$ cat config.mk
export PLATFORM = asap7
export DESIGN_NAME = hazard_ctrl
export DESIGN_NICKNAME = d
export VERILOG_FILES = /design/src/rtl/hazard_ctrl.sv
export SDC_FILE = /design/constraint.sdc
export NUM_CORES = 1
export LEC_CHECK = 0
export BUFFER_PORTS_ARGS = -buffer_cell BUFx2_ASAP7_75t_R
export CAP_MARGIN = 20
export CORE_MARGIN = 1.5
export CORE_UTILIZATION = 55
export CORNER = WC
export CTS_CLUSTER_SIZE = 12
export DETAILED_ROUTE_END_ITERATION = 10
export HOLD_SLACK_MARGIN = 15.0
export PLACE_DENSITY = 0.84
export SLEW_MARGIN = 20
export SYNTH_ARGS = -nofsm -noshare
export SYNTH_HDL_FRONTEND = slang
export SYNTH_SLANG_ARGS = --single-unit
$ cat constraint.sdc
# times in ps, capacitances in fF
create_clock -name clk -period 1100 [get_ports clk]
set_clock_uncertainty 15 [all_clocks]
set_input_delay 55 -clock clk [delete_from_list [all_inputs] [get_ports clk]]
set_output_delay 55 -clock clk [all_outputs]
set_load 10 [all_outputs]
$ cat src/rtl/hazard_ctrl.sv
// ---------------------------------------------------------------------------
// hazard_ctrl
//
// Central sequencer for a 5-stage MIPS pipeline. Every cycle it decides which
// pipeline registers load, which are cleared to a bubble, and whether the core
// is halted. Four hazard classes are resolved, highest priority first:
//   halt (syscall with $v0 == 10), EX redirect, multi-cycle mul/div occupancy,
//   and load-use. A statistics counter tallies cycles in which the PC is held
//   outside of HALT.
//
// All control outputs are combinational from the current state and inputs, so
// a decision takes effect on the very next rising edge.
//
// Ports
//   clk, rst                  clock, asynchronous active-high reset
//   id_rs_num/used            ID source register 1 and its use flag
//   id_rt_num/used            ID source register 2 and its use flag
//   ex_ld, ex_write_num,
//   ex_regwrite               EX destination info for load-use detection
//   ex_redirect               EX resolved a taken branch/jump
//   ex_mdu_start              EX holds a multi-cycle mul/div
//   ex_syscall, ex_v0         EX holds a syscall and its forwarded $v0
//   resume                    single-cycle pulse that leaves HALT
//   pc_en, *_en, *_flush      pipeline register load enables / bubble inserts
//   halted                    core is in HALT
//   stall_cycles              count of cycles with pc_en=0 outside HALT
// ---------------------------------------------------------------------------
module hazard_ctrl #(
    parameter int REG_BITS = 6,
    parameter int MDU_LAT  = 4,
    parameter int CNT_BITS = 32
) (
    input  logic                clk,
    input  logic                rst,
    input  logic [REG_BITS-1:0] id_rs_num,
    input  logic                id_rs_used,
    input  logic [REG_BITS-1:0] id_rt_num,
    input  logic                id_rt_used,
    input  logic                ex_ld,
    input  logic [REG_BITS-1:0] ex_write_num,
    input  logic                ex_regwrite,
    input  logic                ex_redirect,
    input  logic                ex_mdu_start,
    input  logic                ex_syscall,
    input  logic [31:0]         ex_v0,
    input  logic                resume,
    output logic                pc_en,
    output logic                if_id_en,
    output logic                if_id_flush,
    output logic                id_ex_en,
    output logic                id_ex_flush,
    output logic                ex_mem_en,
    output logic                ex_mem_flush,
    output logic                mem_wb_en,
    output logic                halted,
    output logic [CNT_BITS-1:0] stall_cycles
);

    // The down-counter only has to reach MDU_LAT-2; keep it at least one bit
    // wide so MDU_LAT == 1 still elaborates.
    localparam int CW = (MDU_LAT > 1) ? $clog2(MDU_LAT) : 1;

    typedef enum logic [1:0] {
        RUN      = 2'd0,
        MDU_WAIT = 2'd1,
        HALT     = 2'd2
    } state_e;

    state_e              state_q, state_d;
    logic [CW-1:0]       cnt_q,   cnt_d;
    logic [CNT_BITS-1:0] stall_q, stall_d;

    logic luse;
    logic halt_req;

    // Register 0 is hard-wired to zero, so a load targeting it never hazards.
    assign luse = ex_ld && ex_regwrite && (ex_write_num != '0) &&
                  ((id_rs_used && (id_rs_num == ex_write_num)) ||
                   (id_rt_used && (id_rt_num == ex_write_num)));

    assign halt_req = ex_syscall && (ex_v0 == 32'd10);

    // -----------------------------------------------------------------------
    // Next-state and output decode
    // -----------------------------------------------------------------------
    // NOTE: every signal driven here gets a default first so no path can
    // leave it unassigned; a missing default would infer a latch.
    always_comb begin
        state_d      = state_q;
        cnt_d        = cnt_q;
        pc_en        = 1'b1;
        if_id_en     = 1'b1;
        if_id_flush  = 1'b0;
        id_ex_en     = 1'b1;
        id_ex_flush  = 1'b0;
        ex_mem_en    = 1'b1;
        ex_mem_flush = 1'b0;
        mem_wb_en    = 1'b1;
        halted       = 1'b0;

        unique case (state_q)
            RUN: begin
                if (halt_req) begin
                    // Freeze the front end with the syscall parked in ID_EX;
                    // EX_MEM holds rather than bubbles on this one cycle.
                    pc_en     = 1'b0;
                    if_id_en  = 1'b0;
                    id_ex_en  = 1'b0;
                    ex_mem_en = 1'b0;
                    state_d   = HALT;
                end else if (ex_redirect) begin
                    // Squash the two wrong-path instructions behind the jump.
                    if_id_flush = 1'b1;
                    id_ex_flush = 1'b1;
                end else if (ex_mdu_start && (MDU_LAT > 1)) begin
                    pc_en        = 1'b0;
                    if_id_en     = 1'b0;
                    id_ex_en     = 1'b0;
                    ex_mem_flush = 1'b1;
                    // This cycle and MDU_LAT-2 more stall, then one release.
                    cnt_d        = CW'(MDU_LAT - 2);
                    state_d      = MDU_WAIT;
                end else if (luse) begin
                    pc_en       = 1'b0;
                    if_id_en    = 1'b0;
                    id_ex_flush = 1'b1;
                end
            end

            MDU_WAIT: begin
                if (cnt_q != '0) begin
                    pc_en        = 1'b0;
                    if_id_en     = 1'b0;
                    id_ex_en     = 1'b0;
                    ex_mem_flush = 1'b1;
                    cnt_d        = cnt_q - CW'(1);
                end else begin
                    // Release: defaults let the mul/div leave EX untouched by
                    // any hazard that would otherwise retrigger on it.
                    state_d = RUN;
                end
            end

            HALT: begin
                halted = 1'b1;
                if (resume) begin
                    // Release cycle with defaults so the parked syscall moves
                    // on instead of re-entering HALT.
                    state_d = RUN;
                end else begin
                    pc_en        = 1'b0;
                    if_id_en     = 1'b0;
                    id_ex_en     = 1'b0;
                    ex_mem_en    = 1'b0;
                    ex_mem_flush = 1'b1;
                end
            end

            default: state_d = RUN;
        endcase

        // Reset overrides everything: hold every stage and clear bubbles in.
        if (rst) begin
            pc_en        = 1'b0;
            if_id_en     = 1'b0;
            if_id_flush  = 1'b1;
            id_ex_en     = 1'b0;
            id_ex_flush  = 1'b1;
            ex_mem_en    = 1'b0;
            ex_mem_flush = 1'b1;
            mem_wb_en    = 1'b0;
            halted       = 1'b0;
        end
    end

    // Held cycles are counted in RUN and MDU_WAIT only; HALT is idle time.
    always_comb begin
        stall_d = stall_q;
        if (!pc_en && (state_q != HALT)) begin
            stall_d = stall_q + CNT_BITS'(1);
        end
    end

    // -----------------------------------------------------------------------
    // State registers
    // -----------------------------------------------------------------------
    // NOTE: sequential state uses non-blocking assignments so every register
    // samples its pre-edge value; blocking here would create ordering races.
    always_ff @(posedge clk or posedge rst) begin
        if (rst) begin
            state_q <= RUN;
            cnt_q   <= '0;
            stall_q <= '0;
        end else begin
            state_q <= state_d;
            cnt_q   <= cnt_d;
            stall_q <= stall_d;
        end
    end

    assign stall_cycles = stall_q;

endmodule

$ cat asap7_excerpts/config.mk
# From asap7/config.mk (excerpt)
# The design's config.mk overrides what is set with ?=.
export DONT_USE_CELLS          = *x1p*_ASAP7* *xp*_ASAP7*
export DONT_USE_CELLS          += SDF* ICG*
export MIN_ROUTING_LAYER       ?= M2
export MIN_CLK_ROUTING_LAYER   ?= M4
export MAX_ROUTING_LAYER       ?= M7
$ cat asap7_excerpts/tech.lef
# From asap7/lef/asap7_tech_1x_201209.lef (excerpt)
LAYER M1
  TYPE ROUTING ;
  DIRECTION VERTICAL ;
  PITCH 0.036 ;
  WIDTH 0.018 ;
END M1
LAYER M2
  TYPE ROUTING ;
  DIRECTION HORIZONTAL ;
  WIDTH 0.018 ;
  PITCH 0.045 0.036 ;
END M2
LAYER M3
  TYPE ROUTING ;
  DIRECTION VERTICAL ;
  PITCH 0.036 ;
  WIDTH 0.018 ;
END M3
LAYER M4
  TYPE ROUTING ;
  DIRECTION HORIZONTAL ;
  PITCH 0.048 ;
  WIDTH 0.024 ;
END M4
LAYER M5
  TYPE ROUTING ;
  DIRECTION VERTICAL ;
  PITCH 0.048 ;
  WIDTH 0.024 ;
END M5
LAYER M6
  TYPE ROUTING ;
  DIRECTION HORIZONTAL ;
  PITCH 0.064 ;
  WIDTH 0.032 ;
END M6
LAYER M7
  TYPE ROUTING ;
  DIRECTION VERTICAL ;
  PITCH 0.064 ;
  WIDTH 0.032 ;
  TYPE ROUTING ;
  DIRECTION VERTICAL ;
END M7
# From asap7/lef/asap7sc7p5t_28_R_1x_220121a.lef (excerpt)
SITE asap7sc7p5t
  CLASS CORE ;
  SIZE 0.054 BY 0.270 ;
END asap7sc7p5t
$ cat asap7_excerpts/setRC.tcl
# From asap7/setRC.tcl (excerpt)
# kohm/um and fF/um, for estimates until the routed wires are extracted.
set_layer_rc -layer M2 -resistance 4.62311E-02 -capacitance 1.84542E-01
set_layer_rc -layer M3 -resistance 3.63251E-02 -capacitance 1.53955E-01
set_layer_rc -layer M4 -resistance 2.03083E-02 -capacitance 1.89434E-01
set_layer_rc -layer M5 -resistance 1.93005E-02 -capacitance 1.71593E-01
set_layer_rc -layer M6 -resistance 1.18619E-02 -capacitance 1.76146E-01
set_layer_rc -layer M7 -resistance 1.25311E-02 -capacitance 1.47030E-01
set_wire_rc -signal -resistance 3.23151E-02 -capacitance 1.73323E-01
set_wire_rc -clock -resistance 5.13971E-02 -capacitance 1.44549E-01
$ cat asap7_excerpts/cells.lib
/* Excerpt of the cell library that the flow read, with its values unchanged. It holds, for a
   selection of cell families, the type with the most instances after synthesis of run 1. It also
   covers part of the worst setup path after synthesis of run 1. Delay tables are given for some
   arcs of that path, cut to the rows and columns near its slews and loads. Where several tables fit
   an arc's edges, the slowest sets its delay; tables that set no delay on this path are left out.
   The other tables are samples, cut to their first index points. Units and nominal conditions, the
   same in each file, are given once. Everything else is left out. */
/* asap7/lib/NLDM/asap7sc7p5t_AO_RVT_SS_nldm_211120.lib.gz */
library (asap7sc7p5t_AO_RVT_SS_nldm_211120) {
  delay_model : table_lookup;
  capacitive_load_unit (1,ff);
  leakage_power_unit : "1pW";
  time_unit : "1ps";
  voltage_unit : "1V";
  input_threshold_pct_fall : 50;
  input_threshold_pct_rise : 50;
  nom_temperature : 100;
  nom_voltage : 0.63;
  output_threshold_pct_fall : 50;
  output_threshold_pct_rise : 50;
  slew_lower_threshold_pct_fall : 10;
  slew_lower_threshold_pct_rise : 10;
  slew_upper_threshold_pct_fall : 90;
  slew_upper_threshold_pct_rise : 90;
  operating_conditions (PVT_0P63V_100C) {
    process : 1;
    temperature : 100;
    voltage : 0.63;
  }
  lu_table_template (delay_template_7x7_x1) {
    variable_1 : input_net_transition;
    variable_2 : total_output_net_capacitance;
  }
  cell (AOI21x1_ASAP7_75t_R) {
    area : 0.11664;
    pin (Y) {
      direction : output;
      function : "(!A1 * !B) + (!A2 * !B)";
      timing () {
        related_pin : "B";
        timing_sense : negative_unate;
        timing_type : combinational;
        when : "(A1 * !A2)";
        cell_fall (delay_template_7x7_x1) {
          index_1 ("20, 40");
          index_2 ("1.44, 2.88, 5.76");
          values ( \
            "17.3243, 22.6154, 33.2502", \
            "23.3249, 30.1635, 41.1507" \
          );
        }
      }
    }
    pin (A1) {
      direction : input;
      capacitance : 1.02945;
    }
    pin (A2) {
      direction : input;
      capacitance : 0.885352;
    }
    pin (B) {
      direction : input;
      capacitance : 1.06635;
    }
  }
}
/* asap7/lib/NLDM/asap7sc7p5t_INVBUF_RVT_SS_nldm_220122.lib.gz */
library (asap7sc7p5t_INVBUF_RVT_SS_nldm_211120) {
  lu_table_template (delay_template_7x7_x1) {
    variable_1 : input_net_transition;
    variable_2 : total_output_net_capacitance;
  }
  cell (BUFx2_ASAP7_75t_R) {
    area : 0.0729;
    leakage_power () {
      value : 1885.9;
    }
    pin (Y) {
      direction : output;
      function : "A";
      timing () {
        related_pin : "A";
        timing_sense : positive_unate;
        timing_type : combinational;
        cell_rise (delay_template_7x7_x1) {
          index_1 ("40, 80");
          index_2 ("2.88, 5.76, 11.52, 23.04");
          values ( \
            "41.9959, 51.6744, 70.2806, 107.291", \
            "52.3365, 62.1418, 80.8792, 117.768" \
          );
        }
      }
    }
    pin (A) {
      direction : input;
      capacitance : 0.5065;
    }
  }
  cell (BUFx3_ASAP7_75t_R) {
    area : 0.08748;
    pin (Y) {
      direction : output;
      function : "A";
      timing () {
        related_pin : "A";
        timing_sense : positive_unate;
        timing_type : combinational;
        cell_rise (delay_template_7x7_x1) {
          index_1 ("20, 40");
          index_2 ("5.76, 11.52, 23.04");
          values ( \
            "37.5719, 50.2205, 75.0318", \
            "44.2903, 56.9299, 81.7746" \
          );
        }
      }
    }
    pin (A) {
      direction : input;
      capacitance : 0.587707;
    }
  }
  cell (INVx1_ASAP7_75t_R) {
    area : 0.04374;
    leakage_power () {
      value : 707.158;
    }
    pin (Y) {
      direction : output;
      function : "!A";
      timing () {
        related_pin : "A";
        timing_sense : negative_unate;
        timing_type : combinational;
        cell_rise (delay_template_7x7_x1) {
          index_1 ("5, 10");
          index_2 ("23.04, 46.08");
          values ( \
            "152.711, 299.817", \
            "154.471, 301.598" \
          );
        }
      }
    }
    pin (A) {
      direction : input;
      capacitance : 0.578766;
    }
  }
  cell (INVx2_ASAP7_75t_R) {
    area : 0.05832;
    pin (Y) {
      direction : output;
      function : "!A";
      timing () {
        related_pin : "A";
        timing_sense : negative_unate;
        timing_type : combinational;
        cell_rise (delay_template_7x7_x1) {
          index_1 ("20, 40");
          index_2 ("1.44, 2.88");
          values ( \
            "14.43, 19.3887", \
            "19.1038, 26.0429" \
          );
        }
      }
    }
    pin (A) {
      direction : input;
      capacitance : 1.10936;
    }
  }
}
/* asap7/lib/NLDM/asap7sc7p5t_SEQ_RVT_SS_nldm_220123.lib */
library (asap7sc7p5t_SEQ_RVT_SS_nldm_220123) {
  power_lut_template (passive_power_template_7x1) {
    variable_1 : input_transition_time;
  }
  cell (DFFASRHQNx1_ASAP7_75t_R) {
    area : 0.37908;
    leakage_power () {
      value : 4004.39;
    }
    pin (QN) {
      direction : output;
      function : "IQN";
    }
    pin (CLK) {
      direction : input;
      capacitance : 0.433982;
      internal_power () {
        when : "(!D * !RESETN * !SETN * !QN)";
        rise_power (passive_power_template_7x1) {
          index_1 ("5, 10, 20");
          values ( \
            "0.212268, 0.210696, 0.208206" \
          );
        }
      }
    }
    pin (D) {
      direction : input;
      capacitance : 0.527811;
    }
    pin (RESETN) {
      direction : input;
      capacitance : 0.704025;
    }
    pin (SETN) {
      direction : input;
      capacitance : 1.02641;
    }
    ff (IQN,IQNN) {
      clear : "!SETN";
      clocked_on : "CLK";
      next_state : "!D";
      preset : "!RESETN";
    }
  }
}
/* asap7/lib/NLDM/asap7sc7p5t_SIMPLE_RVT_SS_nldm_211120.lib.gz */
library (asap7sc7p5t_SIMPLE_RVT_SS_nldm_211120) {
  lu_table_template (delay_template_7x7_x1) {
    variable_1 : input_net_transition;
    variable_2 : total_output_net_capacitance;
  }
  cell (AND2x2_ASAP7_75t_R) {
    area : 0.08748;
    pin (Y) {
      direction : output;
      function : "(A * B)";
      timing () {
        related_pin : "A";
        timing_sense : positive_unate;
        timing_type : combinational;
        cell_rise (delay_template_7x7_x1) {
          index_1 ("160, 320");
          index_2 ("1.44, 2.88");
          values ( \
            "55.4536, 61.563", \
            "69.5772, 76.2501" \
          );
        }
      }
    }
    pin (A) {
      direction : input;
      capacitance : 0.447496;
    }
    pin (B) {
      direction : input;
      capacitance : 0.490388;
    }
  }
  cell (OR4x1_ASAP7_75t_R) {
    area : 0.10206;
    leakage_power () {
      value : 1032.95;
    }
    pin (Y) {
      direction : output;
      function : "(A) + (B) + (C) + (D)";
    }
    pin (A) {
      direction : input;
      capacitance : 0.553988;
    }
    pin (B) {
      direction : input;
      capacitance : 0.50988;
    }
    pin (C) {
      direction : input;
      capacitance : 0.505853;
    }
    pin (D) {
      direction : input;
      capacitance : 0.524946;
    }
  }
  cell (XNOR2x2_ASAP7_75t_R) {
    area : 0.16038;
    leakage_power () {
      value : 3279.96;
    }
    pin (Y) {
      direction : output;
      function : "(A * B) + (!A * !B)";
    }
    pin (A) {
      direction : input;
      capacitance : 0.902191;
    }
    pin (B) {
      direction : input;
      capacitance : 0.858791;
    }
  }
}
## Cells and area after synthesis of run 1, for the excerpt's cell types

Cells by type:

| library cell | count | area of all instances (µm²) |
|---|---|---|
| XNOR2x2 | 41 | 6.576 |
| INVx1 | 38 | 1.662 |
| DFFASRHQNx1 | 36 | 13.647 |
| OR4x1 | 30 | 3.062 |
| BUFx2 | 7 | 0.510 |
| BUFx3 | 4 | 0.350 |
| AOI21x1 | 2 | 0.233 |
| AND2x2 | 2 | 0.175 |
| INVx2 | 1 | 0.058 |
| other types (15) | 72 | 7.377 |
| all cells | 233 | 33.651 |

## Cell delays on the worst setup path before layout of run 1

Ideal clock, no wire load.

- Kind: input-to-output
- Arrival at the input port: 55.0 ps

Arc by arc:

| library cell | arc | edges | input transition (ps) | fanout | output load (fF) | cell delay (ps) |
|---|---|---|---|---|---|---|
| INVx1 | A->Y | fall->rise | 0.0 | 41 | 37.21 | 241.4 |
| AND2x2 | A->Y | rise->rise | 528.3 | 1 | 1.07 | 86.0 |
| AOI21x1 | B->Y | rise->fall | 30.8 | 4 | 2.43 | 24.8 |
| INVx2 | A->Y | fall->rise | 32.2 | 3 | 2.29 | 20.9 |
| BUFx3 | A->Y | rise->rise | 24.7 | 11 | 15.06 | 59.4 |
| BUFx2 | A->Y | rise->rise | 76.9 | 1 | 10.00 | 75.1 |

- Arrival time: 562.7 ps
- Data required time: 1,030.0 ps
- Setup slack: 467.3 ps

==> results of run 1 <==
-- sequential cells by signal, summed over array words and instances (netlist names) --
register	flops
cnt_q	2
stall_cycles	32
state_q	2
-- stage by stage --
stage	hold slack [ps]	cell area, um2	setup slack [ps]	util (%)	power, mW
global route	23.9	44.2	416	75.2	0.238
global placement	66.1	43.2	462	73.5	0.213
floorplan	62.9	35.2	467	-	0.190
finish	27.2	44.2	439	75.2	0.232
CTS	23.7	44.2	445	75.2	0.231
detailed placement	66.3	43.2	455	73.5	0.214
-- kinds of logic after synthesis --
logic type / synth area share [%]
flops: 40.6
compound gates: 7.80
simple gates: 23.9
xor+xnor: 19.5
buf+inv: 8.10
other cells: 0.130
-- worst max-delay path, delay by kind of cell, from the launching register on --
family                 cells  cell delay, ps
buffers and inverters      3             222
DFF                        1             134
AOI/OAI and AO/OA          3             112
and+or+nand+nor            1              35
-- layout make-up --
| cell class | count | area [um2] |
|---|---|---|
| Timing Repair Buffer | 105 | 7.65 |
| Sequential cell | 36 | 13.6 |
| Multi-Input combinational cell | 145 | 17.2 |
| Fill cell | 312 | 14.6 |
| Clock inverter | 2 | 0.160 |
| Tie cell | 36 | 1.57 |
| Inverter | 39 | 1.74 |
| Clock buffer | 6 | 0.569 |
| Tap cell | 56 | 1.63 |
-- layer usage --
| metal | share of wire [%] | vias up |
|---|---|---|
| M4 | 18 | 55 |
| M2 | 32 | 1476 |
| M6 | 0 | 0 |
| M3 | 46 | 229 |
| M1 | - | 1046 |
| M7 | 0 | - |
| M5 | 4.0 | 0 |
-- power breakdown --
| part | total, mW | internal, mW | switching, mW |
|---|---|---|---|
| combinational | 0.147 | 0.0544 | 0.0921 |
| sequential | 0.0667 | 0.0525 | 0.0141 |
| clock | 0.0180 | 0.00732 | 0.0107 |
| total | 0.232 | 0.114 | 0.117 |
-- placed cells by master, fill, tap and decap left out, drive strengths merged --
cell type,count
AND4,4
BUF,111
NOR2,4
OR3,12
INV,41
OR2,3
AOI21,2
OA211,6
AND2,2
AO21,5
OA21,4
TIEHI,36
OR4,30
NOR3,1
AND3,5
OR5,16
NAND2,3
OAI21,5
AO22,2
DFFASRHQN,36
XNOR2,41
-- worst paths after layout --
kind	end	slack [ps]	depth (start not counted)
min reg2reg	cnt_q[1]	67	1
max reg2reg	stall_cycles[30]	446	7
max in group asynchronous	stall_cycles[31]	878	5
max	if_id_en	439	7
min	cnt_q[1]	27	5
min in group asynchronous	state_q[0]	28	4
==> load_flow_metrics.sql, run 1 <==
INSERT INTO impl_metrics (metric_group, metric, value, unit) VALUES
('worst_setup_path', 'nature_of_the_critical_path_endpoint', 'output port', ''),
('die', 'die_area', '117', 'um2'),
('cts', 'cts_tree', 'built', ''),
('flow_run', 'maxCapViolations', '0', ''),
('synth', 'synth_top_cells_by_area', 'DFFASRHQNx1, XNOR2x2, OR4x1', ''),
('global_routing', 'pin_count_of_the_biggest_net_entering_global_routing', '34', ''),
('cts', 'cts.path.max_buffers', '2', ''),
('synth', 'async_reset_ff_share', '100', '%'),
('routing', 'wl_m3', '353', 'um'),
('worst_setup_path', 'regToRegStartpoint', 'stall_cycles[1]', ''),
('place', 'io_buffers', '100', ''),
('final_layout', 'final_layout_size_suffix_gt1_share', '46.3', '%'),
('cts', 'clk_latency', '81', 'ps'),
('timing', 'rsz0062_at_grt', 'no', ''),
('synth', 'synth.most_common_cell', 'XNOR2x2', ''),
('synth', 'synth_top_flop_cell', 'DFFASRHQNx1', ''),
('routing', 'dr_total_vias', '2806', ''),
('global_routing', 'vias_in_the_first_global_route', '2672', ''),
('synth', 'synthesis.instances', '233', ''),
('synth', 'ys_top_cells_by_count', 'XNOR2x2, INVx1, DFFASRHQNx1, OR4x1, OR5x1', ''),
('global_routing', 'grt_pass1_wl', '1240', 'um'),
('synth', 'yosysUniqueCellTypes', '24', ''),
('cts', 'cts.clk_slew.worst_paths', '53', 'ps'),
('global_routing', 'm4_usage', '7.05', '%'),
('cts', 'clock_sink_count', '36', ''),
('routing', 'routed_wl', '774', 'um'),
('status', 'status', 'complete, no violations', ''),
('synth', 'syn_area_per_cell', '0.144', 'um2'),
('global_routing', 'global_route.usage.total', '8.35', '%'),
('worst_setup_path', 'cpPeakStageDelay', '134', 'ps'),
('min_path', 'worst_hold_path_type', 'in2reg', ''),
('power_and_ir_drop', 'powerDensity', '5240', 'nW/um2'),
('worst_setup_path', 'worstSetupStartpoint', 'state_q[1]', ''),
('global_routing', 'use_m3', '15.8', '%'),
('routing', 'detail_route.wl_per_cell', '1.82', 'um'),
('cts', 'ctsHtreeMaxLevel', '2', ''),
('die', 'chipWidth', '10.8', 'um'),
('cts', 'numCtsBuffers', '5', ''),
('routing', 'drtPass1Iterations', '4', ''),
('die', 'chipHeight', '10.8', 'um'),
('worst_setup_path', 'path_class', 'reg2out', ''),
('worst_setup_path', 'timing.critical_path.fanout_max', '31', ''),
('global_routing', 'global_route.usage.m2', '15.6', '%'),
('cts', 'resized_after_cts', '0', ''),
('worst_setup_path', 'worstPathCellList', 'INVx1 -> AO21x1 -> AO22x1 -> AND2x2 -> AOI21x1 -> INVx2 -> BUFx2', ''),
('global_routing', 'gr-max-usage-layer', 'M3', ''),
('synth', 'synth.top_cell.area_share', '40.6', '%'),
('routing', 'total_routed_wire_length_on_the_m2_layer', '250', 'um'),
('cts', 'cts_setup_buffers', '0', ''),
('synth', 'post-synth-top-area-cell', 'DFFASRHQNx1', ''),
('timing', 'worst_tran_pin_value', '223', 'ps'),
('final_layout', 'antenna-diode-count', '0', ''),
('worst_setup_path', 'cp_data_required_time', '1030', 'ps'),
('routing', 'dr_wl_m4', '137', 'um'),
('routing', 'detail-route-antenna-nets', '0', ''),
('cts', 'holdBufCountCts', '4', ''),
('synth', 'synth.cell_area', '33.7', 'um2'),
('die', 'io_pins', '101', ''),
('worst_setup_path', 'worst_ep_arrival_time', '591', 'ps'),
('place', 'numPlacedInstances', '413', ''),
('synth', 'ys_seq_area_share', '40.6', '%'),
('cts', 'cts-root-buf', 'BUFx2', ''),
('final_layout', 'area_delta_synth_final', '31.4', '%'),
('worst_setup_path', 'critPathLaunchType', 'register', ''),
('min_path', 'worstHoldStart', 'ex_redirect', ''),
('die', 'num_rows', '28', ''),
('power_and_ir_drop', 'power.ir.vdd_worst', '1.34', 'mV'),
('routing', 'drt_iter0_drc', '39', ''),
('final_layout', 'design.final.nets', '428', ''),
('worst_setup_path', 'critical-path-slowest-cell', 'DFFASRHQNx1', ''),
('global_routing', 'total_overflow_reported_by_the_global_router', '0', '');
No activity file was read; power rests on OpenSTA's default activity.
==> inputs of run 2 (changes only) <==
--- a/config.mk
+++ b/config.mk
@@ -5,15 +5,16 @@
 export SDC_FILE = /design/constraint.sdc
 export NUM_CORES = 1
 export LEC_CHECK = 0
+export ABC_AREA = 1
 export BUFFER_PORTS_ARGS = -buffer_cell BUFx2_ASAP7_75t_R
 export CAP_MARGIN = 20
 export CORE_MARGIN = 1.5
-export CORE_UTILIZATION = 55
+export CORE_UTILIZATION = 50
 export CORNER = WC
 export CTS_CLUSTER_SIZE = 12
 export DETAILED_ROUTE_END_ITERATION = 10
 export HOLD_SLACK_MARGIN = 15.0
-export PLACE_DENSITY = 0.84
+export PLACE_DENSITY = 0.75
 export SLEW_MARGIN = 20
 export SYNTH_ARGS = -nofsm -noshare
 export SYNTH_HDL_FRONTEND = slang
==> constraint.sdc (replaced) <==
# times in ps, capacitances in fF
create_clock -name clk -period 591 [get_ports clk]
set_clock_uncertainty 15 [all_clocks]
set_input_delay 29.55 -clock clk [delete_from_list [all_inputs] [get_ports clk]]
set_output_delay 29.55 -clock clk [all_outputs]
set_load 10 [all_outputs]
==> run 2 against run 1 <==
Register-to-register slack worse by 380 ps. Synthesized cell count is 88% higher. Final area is 47% higher. Clock power is 90% higher.
==> load_flow_metrics.sql, run 2 <==
INSERT INTO impl_metrics (metric_group, metric, value, unit) VALUES
('final_layout', 'layout.cells.most_common', 'NAND2x1', ''),
('synth', 'syn_area_per_cell', '0.122', 'um2'),
('worst_setup_path', 'nature_of_the_critical_path_endpoint', 'output port', ''),
('power_and_ir_drop', 'power.switching_fraction', '50.9', '%'),
('timing', 'setup-violations-final', '0', ''),
('cts', 'numCtsBuffers', '5', ''),
('cts', 'cts.clk_slew.worst_paths', '50', 'ps'),
('final_layout', 'fin_util', '63.2', '%'),
('cts', 'clk_latency', '79', 'ps'),
('timing', 'worst_tran_pin_value', '203', 'ps'),
('final_layout', 'final_design_area_no_fill', '65.1', 'um2'),
('final_layout', 'layout.cells.most_common_list', 'NAND2x1, BUFx2, NOR2x1', ''),
('min_path', 'timing.hold.worst_path_depth', '5', ''),
('synth', 'synth.cell_area', '53.3', 'um2'),
('routing', 'vias_per_cell', '5.75', ''),
('die', 'floorplan.initialDensity', '51.8', '%'),
('worst_setup_path', 'critPathLaunchType', 'register', ''),
('worst_setup_path', 'path_class', 'reg2out', ''),
('timing', 'rsz0062_at_grt', 'no', ''),
('die', 'chipHeight', '13.3', 'um'),
('cts', 'cts_setup_buffers', '0', ''),
('power_and_ir_drop', 'seq_power_share', '24.1', '%'),
('timing', 'timing_hold_violations_final', '0', ''),
('synth', 'ys_seq_area_share', '25.6', '%'),
('timing', 'layout_worst_path_cycle_share', '92.7', '%'),
('cts', 'cts.path.max_buffers', '2', ''),
('synth', 'synth.top_cell.area_share', '25.6', '%'),
('synth', 'synth_top_cells_by_area', 'DFFASRHQNx1, NAND2x1, NOR2x1', ''),
('cts', 'holdBufCountCts', '6', ''),
('synth', 'ys_warn_count', '1', ''),
('synth', 'yosysUniqueCellTypes', '26', ''),
('final_layout', 'antenna-diode-count', '0', ''),
('place', 'io_buffers', '100', ''),
('worst_setup_path', 'worst_ep_arrival_time', '503', 'ps'),
('synth', 'ys_top_cells_by_count', 'NAND2x1, NOR2x1, INVx1, DFFASRHQNx1, XOR2x2', ''),
('min_path', 'worst_hold_path_type', 'in2reg', ''),
('cts', 'resized_after_cts', '0', ''),
('cts', 'clock_sink_count', '36', ''),
('routing', 'detail_route.drc_violations', '0', ''),
('global_routing', 'total_overflow_reported_by_the_global_router', '0', ''),
('global_routing', 'pin_count_of_the_biggest_net_entering_global_routing', '30', ''),
('final_layout', 'design.final.nets', '643', ''),
('die', 'io_pins', '101', ''),
('timing', 'max_freq', '1820', 'MHz'),
('synth', 'synth_top_flop_cell', 'DFFASRHQNx1', ''),
('worst_setup_path', 'timing.critical_path.fanout_max', '4', ''),
('routing', 'detail-route-antenna-nets', '0', ''),
('die', 'chipWidth', '13.3', 'um'),
('final_layout', 'largest_register_ffs', '32', ''),
('routing', 'detail_route.wl_per_cell', '1.60', 'um'),
('cts', 'cts_tree', 'built', ''),
('synth', 'synth.most_common_cell', 'NAND2x1', ''),
('power_and_ir_drop', 'power.net_switching', '0.117', 'mW'),
('timing', 'relSlewSlack', '36.7', '%'),
('synth', 'synth_seq_cells', '36', ''),
('flow_run', 'maxCapViolations', '0', ''),
('place', 'dpl-instance-area', '63.9', 'um2'),
('timing', 'slew_viol_final', '0', ''),
('synth', 'post-synth-top-area-cell', 'DFFASRHQNx1', ''),
('final_layout', 'area_delta_synth_final', '22.0', '%'),
('place', 'dp_hpwl', '891', 'um'),
('final_layout', 'final_layout_size_suffix_gt1_share', '40.5', '%'),
('power_and_ir_drop', 'powerDensity', '3530', 'nW/um2'),
('routing', 'routed_wl', '1050', 'um'),
('cts', 'cts-root-buf', 'BUFx2', ''),
('status', 'status', 'complete, no violations', ''),
('synth', 'async_reset_ff_share', '100', '%'),
('die', 'num_rows', '37', ''),
('worst_setup_path', 'cp_data_required_time', '546', 'ps'),
('global_routing', 'grt_pass1_wl', '1730', 'um'),
('power_and_ir_drop', 'post-layout-total-power', '0.230', 'mW'),
('routing', 'drt_iter0_drc', '54', ''),
('die', 'die_area', '178', 'um2'),
('cts', 'ctsHtreeMaxLevel', '2', ''),
('power_and_ir_drop', 'power.ir.vdd_worst', '2.64', 'mV'),
('worst_setup_path', 'rr_worst_depth', '10', ''),
('routing', 'drtPass1Iterations', '3', ''),
('power_and_ir_drop', 'comb_power_share', '61.1', '%'),
('power_and_ir_drop', 'fraction_of_power_consumed_by_the_clock_network', '14.9', '%'),
('place', 'finalWeightedCongestion', '0.537', ''),
('synth', 'synthesis.instances', '437', ''),
('timing', 'min_period', '548', 'ps'),
('power_and_ir_drop', 'internal_power', '0.112', 'mW'),
('global_routing', 'global_route.usage.total', '7.26', '%'),
('power_and_ir_drop', 'total_leakage_power', '724', 'nW'),
('routing', 'dr_total_vias', '3780', ''),
('die', 'fp.coreArea', '103', 'um2'),
('timing', 'final.setup.tns', '0', 'ps'),
('global_routing', 'vias_in_the_first_global_route', '3792', '');
-- run 2: changes by cell type after synthesis, sizes merged, moves of 8 or more --
cell   change
NAND2    +144
INV       +25
AND2      +11
OR3        -8
NAND3      +9
XOR2      +33
OR5       -16
XNOR2     -32
AND3      +10
NOR2      +60
OR4       -26
-- run 2: power by group through the flow --
stage	registers (mW)	clock network (mW)	logic (mW)
floorplan	0.0556	0	0.120
global placement	0.0565	0	0.140
detailed placement	0.0566	0	0.140
CTS	0.0553	0.0347	0.141
global route	0.0560	0.0362	0.147
finish	0.0554	0.0342	0.140
-- run 2: cell families after synthesis --
logic type | after synthesis | share of synthesized area (%)
flip-flops | 36 | 25.6
AND/OR/NAND/NOR | 267 | 50.0
buffers and inverters | 71 | 7.65
AO/OA/AOI/OAI | 20 | 4.10
XOR/XNOR | 42 | 12.6
other | 1 | 0.0820
-- run 2: layout make-up --
type	count	area, um2
Fill cell	609	37.9
Multi-Input combinational cell	329	35.6
Sequential cell	36	13.6
Timing Repair Buffer	111	8.28
Inverter	64	3.15
Tap cell	74	2.16
Tie cell	36	1.57
Clock buffer	7	0.714
-- run 2: path summary, 6_finish.rpt --
check / startpoint / end / slack [ps]
max in group asynchronous: rst / stall_cycles[31] / 419
min in group asynchronous: rst / state_q[1] / 43
setup / recovery: cnt_q[0] / if_id_en / 43
hold reg to reg: cnt_q[1] / cnt_q[1] / 88
setup reg to reg: state_q[1] / stall_cycles[6] / 66
hold / removal: ex_redirect / state_q[0] / 21
-- run 2: through the flow --
step | instances | setup slack (ps) | hold slack [ps]
finish | 657 | 43.0 | 21.1
global route | 657 | 19.1 | 21.8
CTS | 657 | 43.0 | 18.3
detailed placement | 644 | 73.8 | 54.2
global placement | 644 | 81.9 | 53.9
floorplan | 472 | 90.6 | 51.2
-- run 2: layer usage --
layer | routed length (um) | part of all wire [%] | global-route usage [%] | vias to the layer above
M1 | - | - | - | 1561
M2 | 390 | 37 | 14.7 | 1979
M3 | 500 | 48 | 14.8 | 201
M4 | 133 | 13 | 4.21 | 39
M5 | 27 | 2.6 | 1.71 | 0
M6 | 0 | 0 | 0 | 0
M7 | 0 | 0 | 0 | -
-- run 2: worst max-delay path, cell delays in order, from the launching register on --
cell and delay, ps:
DFFASRHQNx1 123, NAND2x1 38, AND2x2 38, NOR2x1 19
NAND2x1 31, AND2x2 41, INVx1 15, NOR2x1 26
NOR2x1 31, BUFx2 61
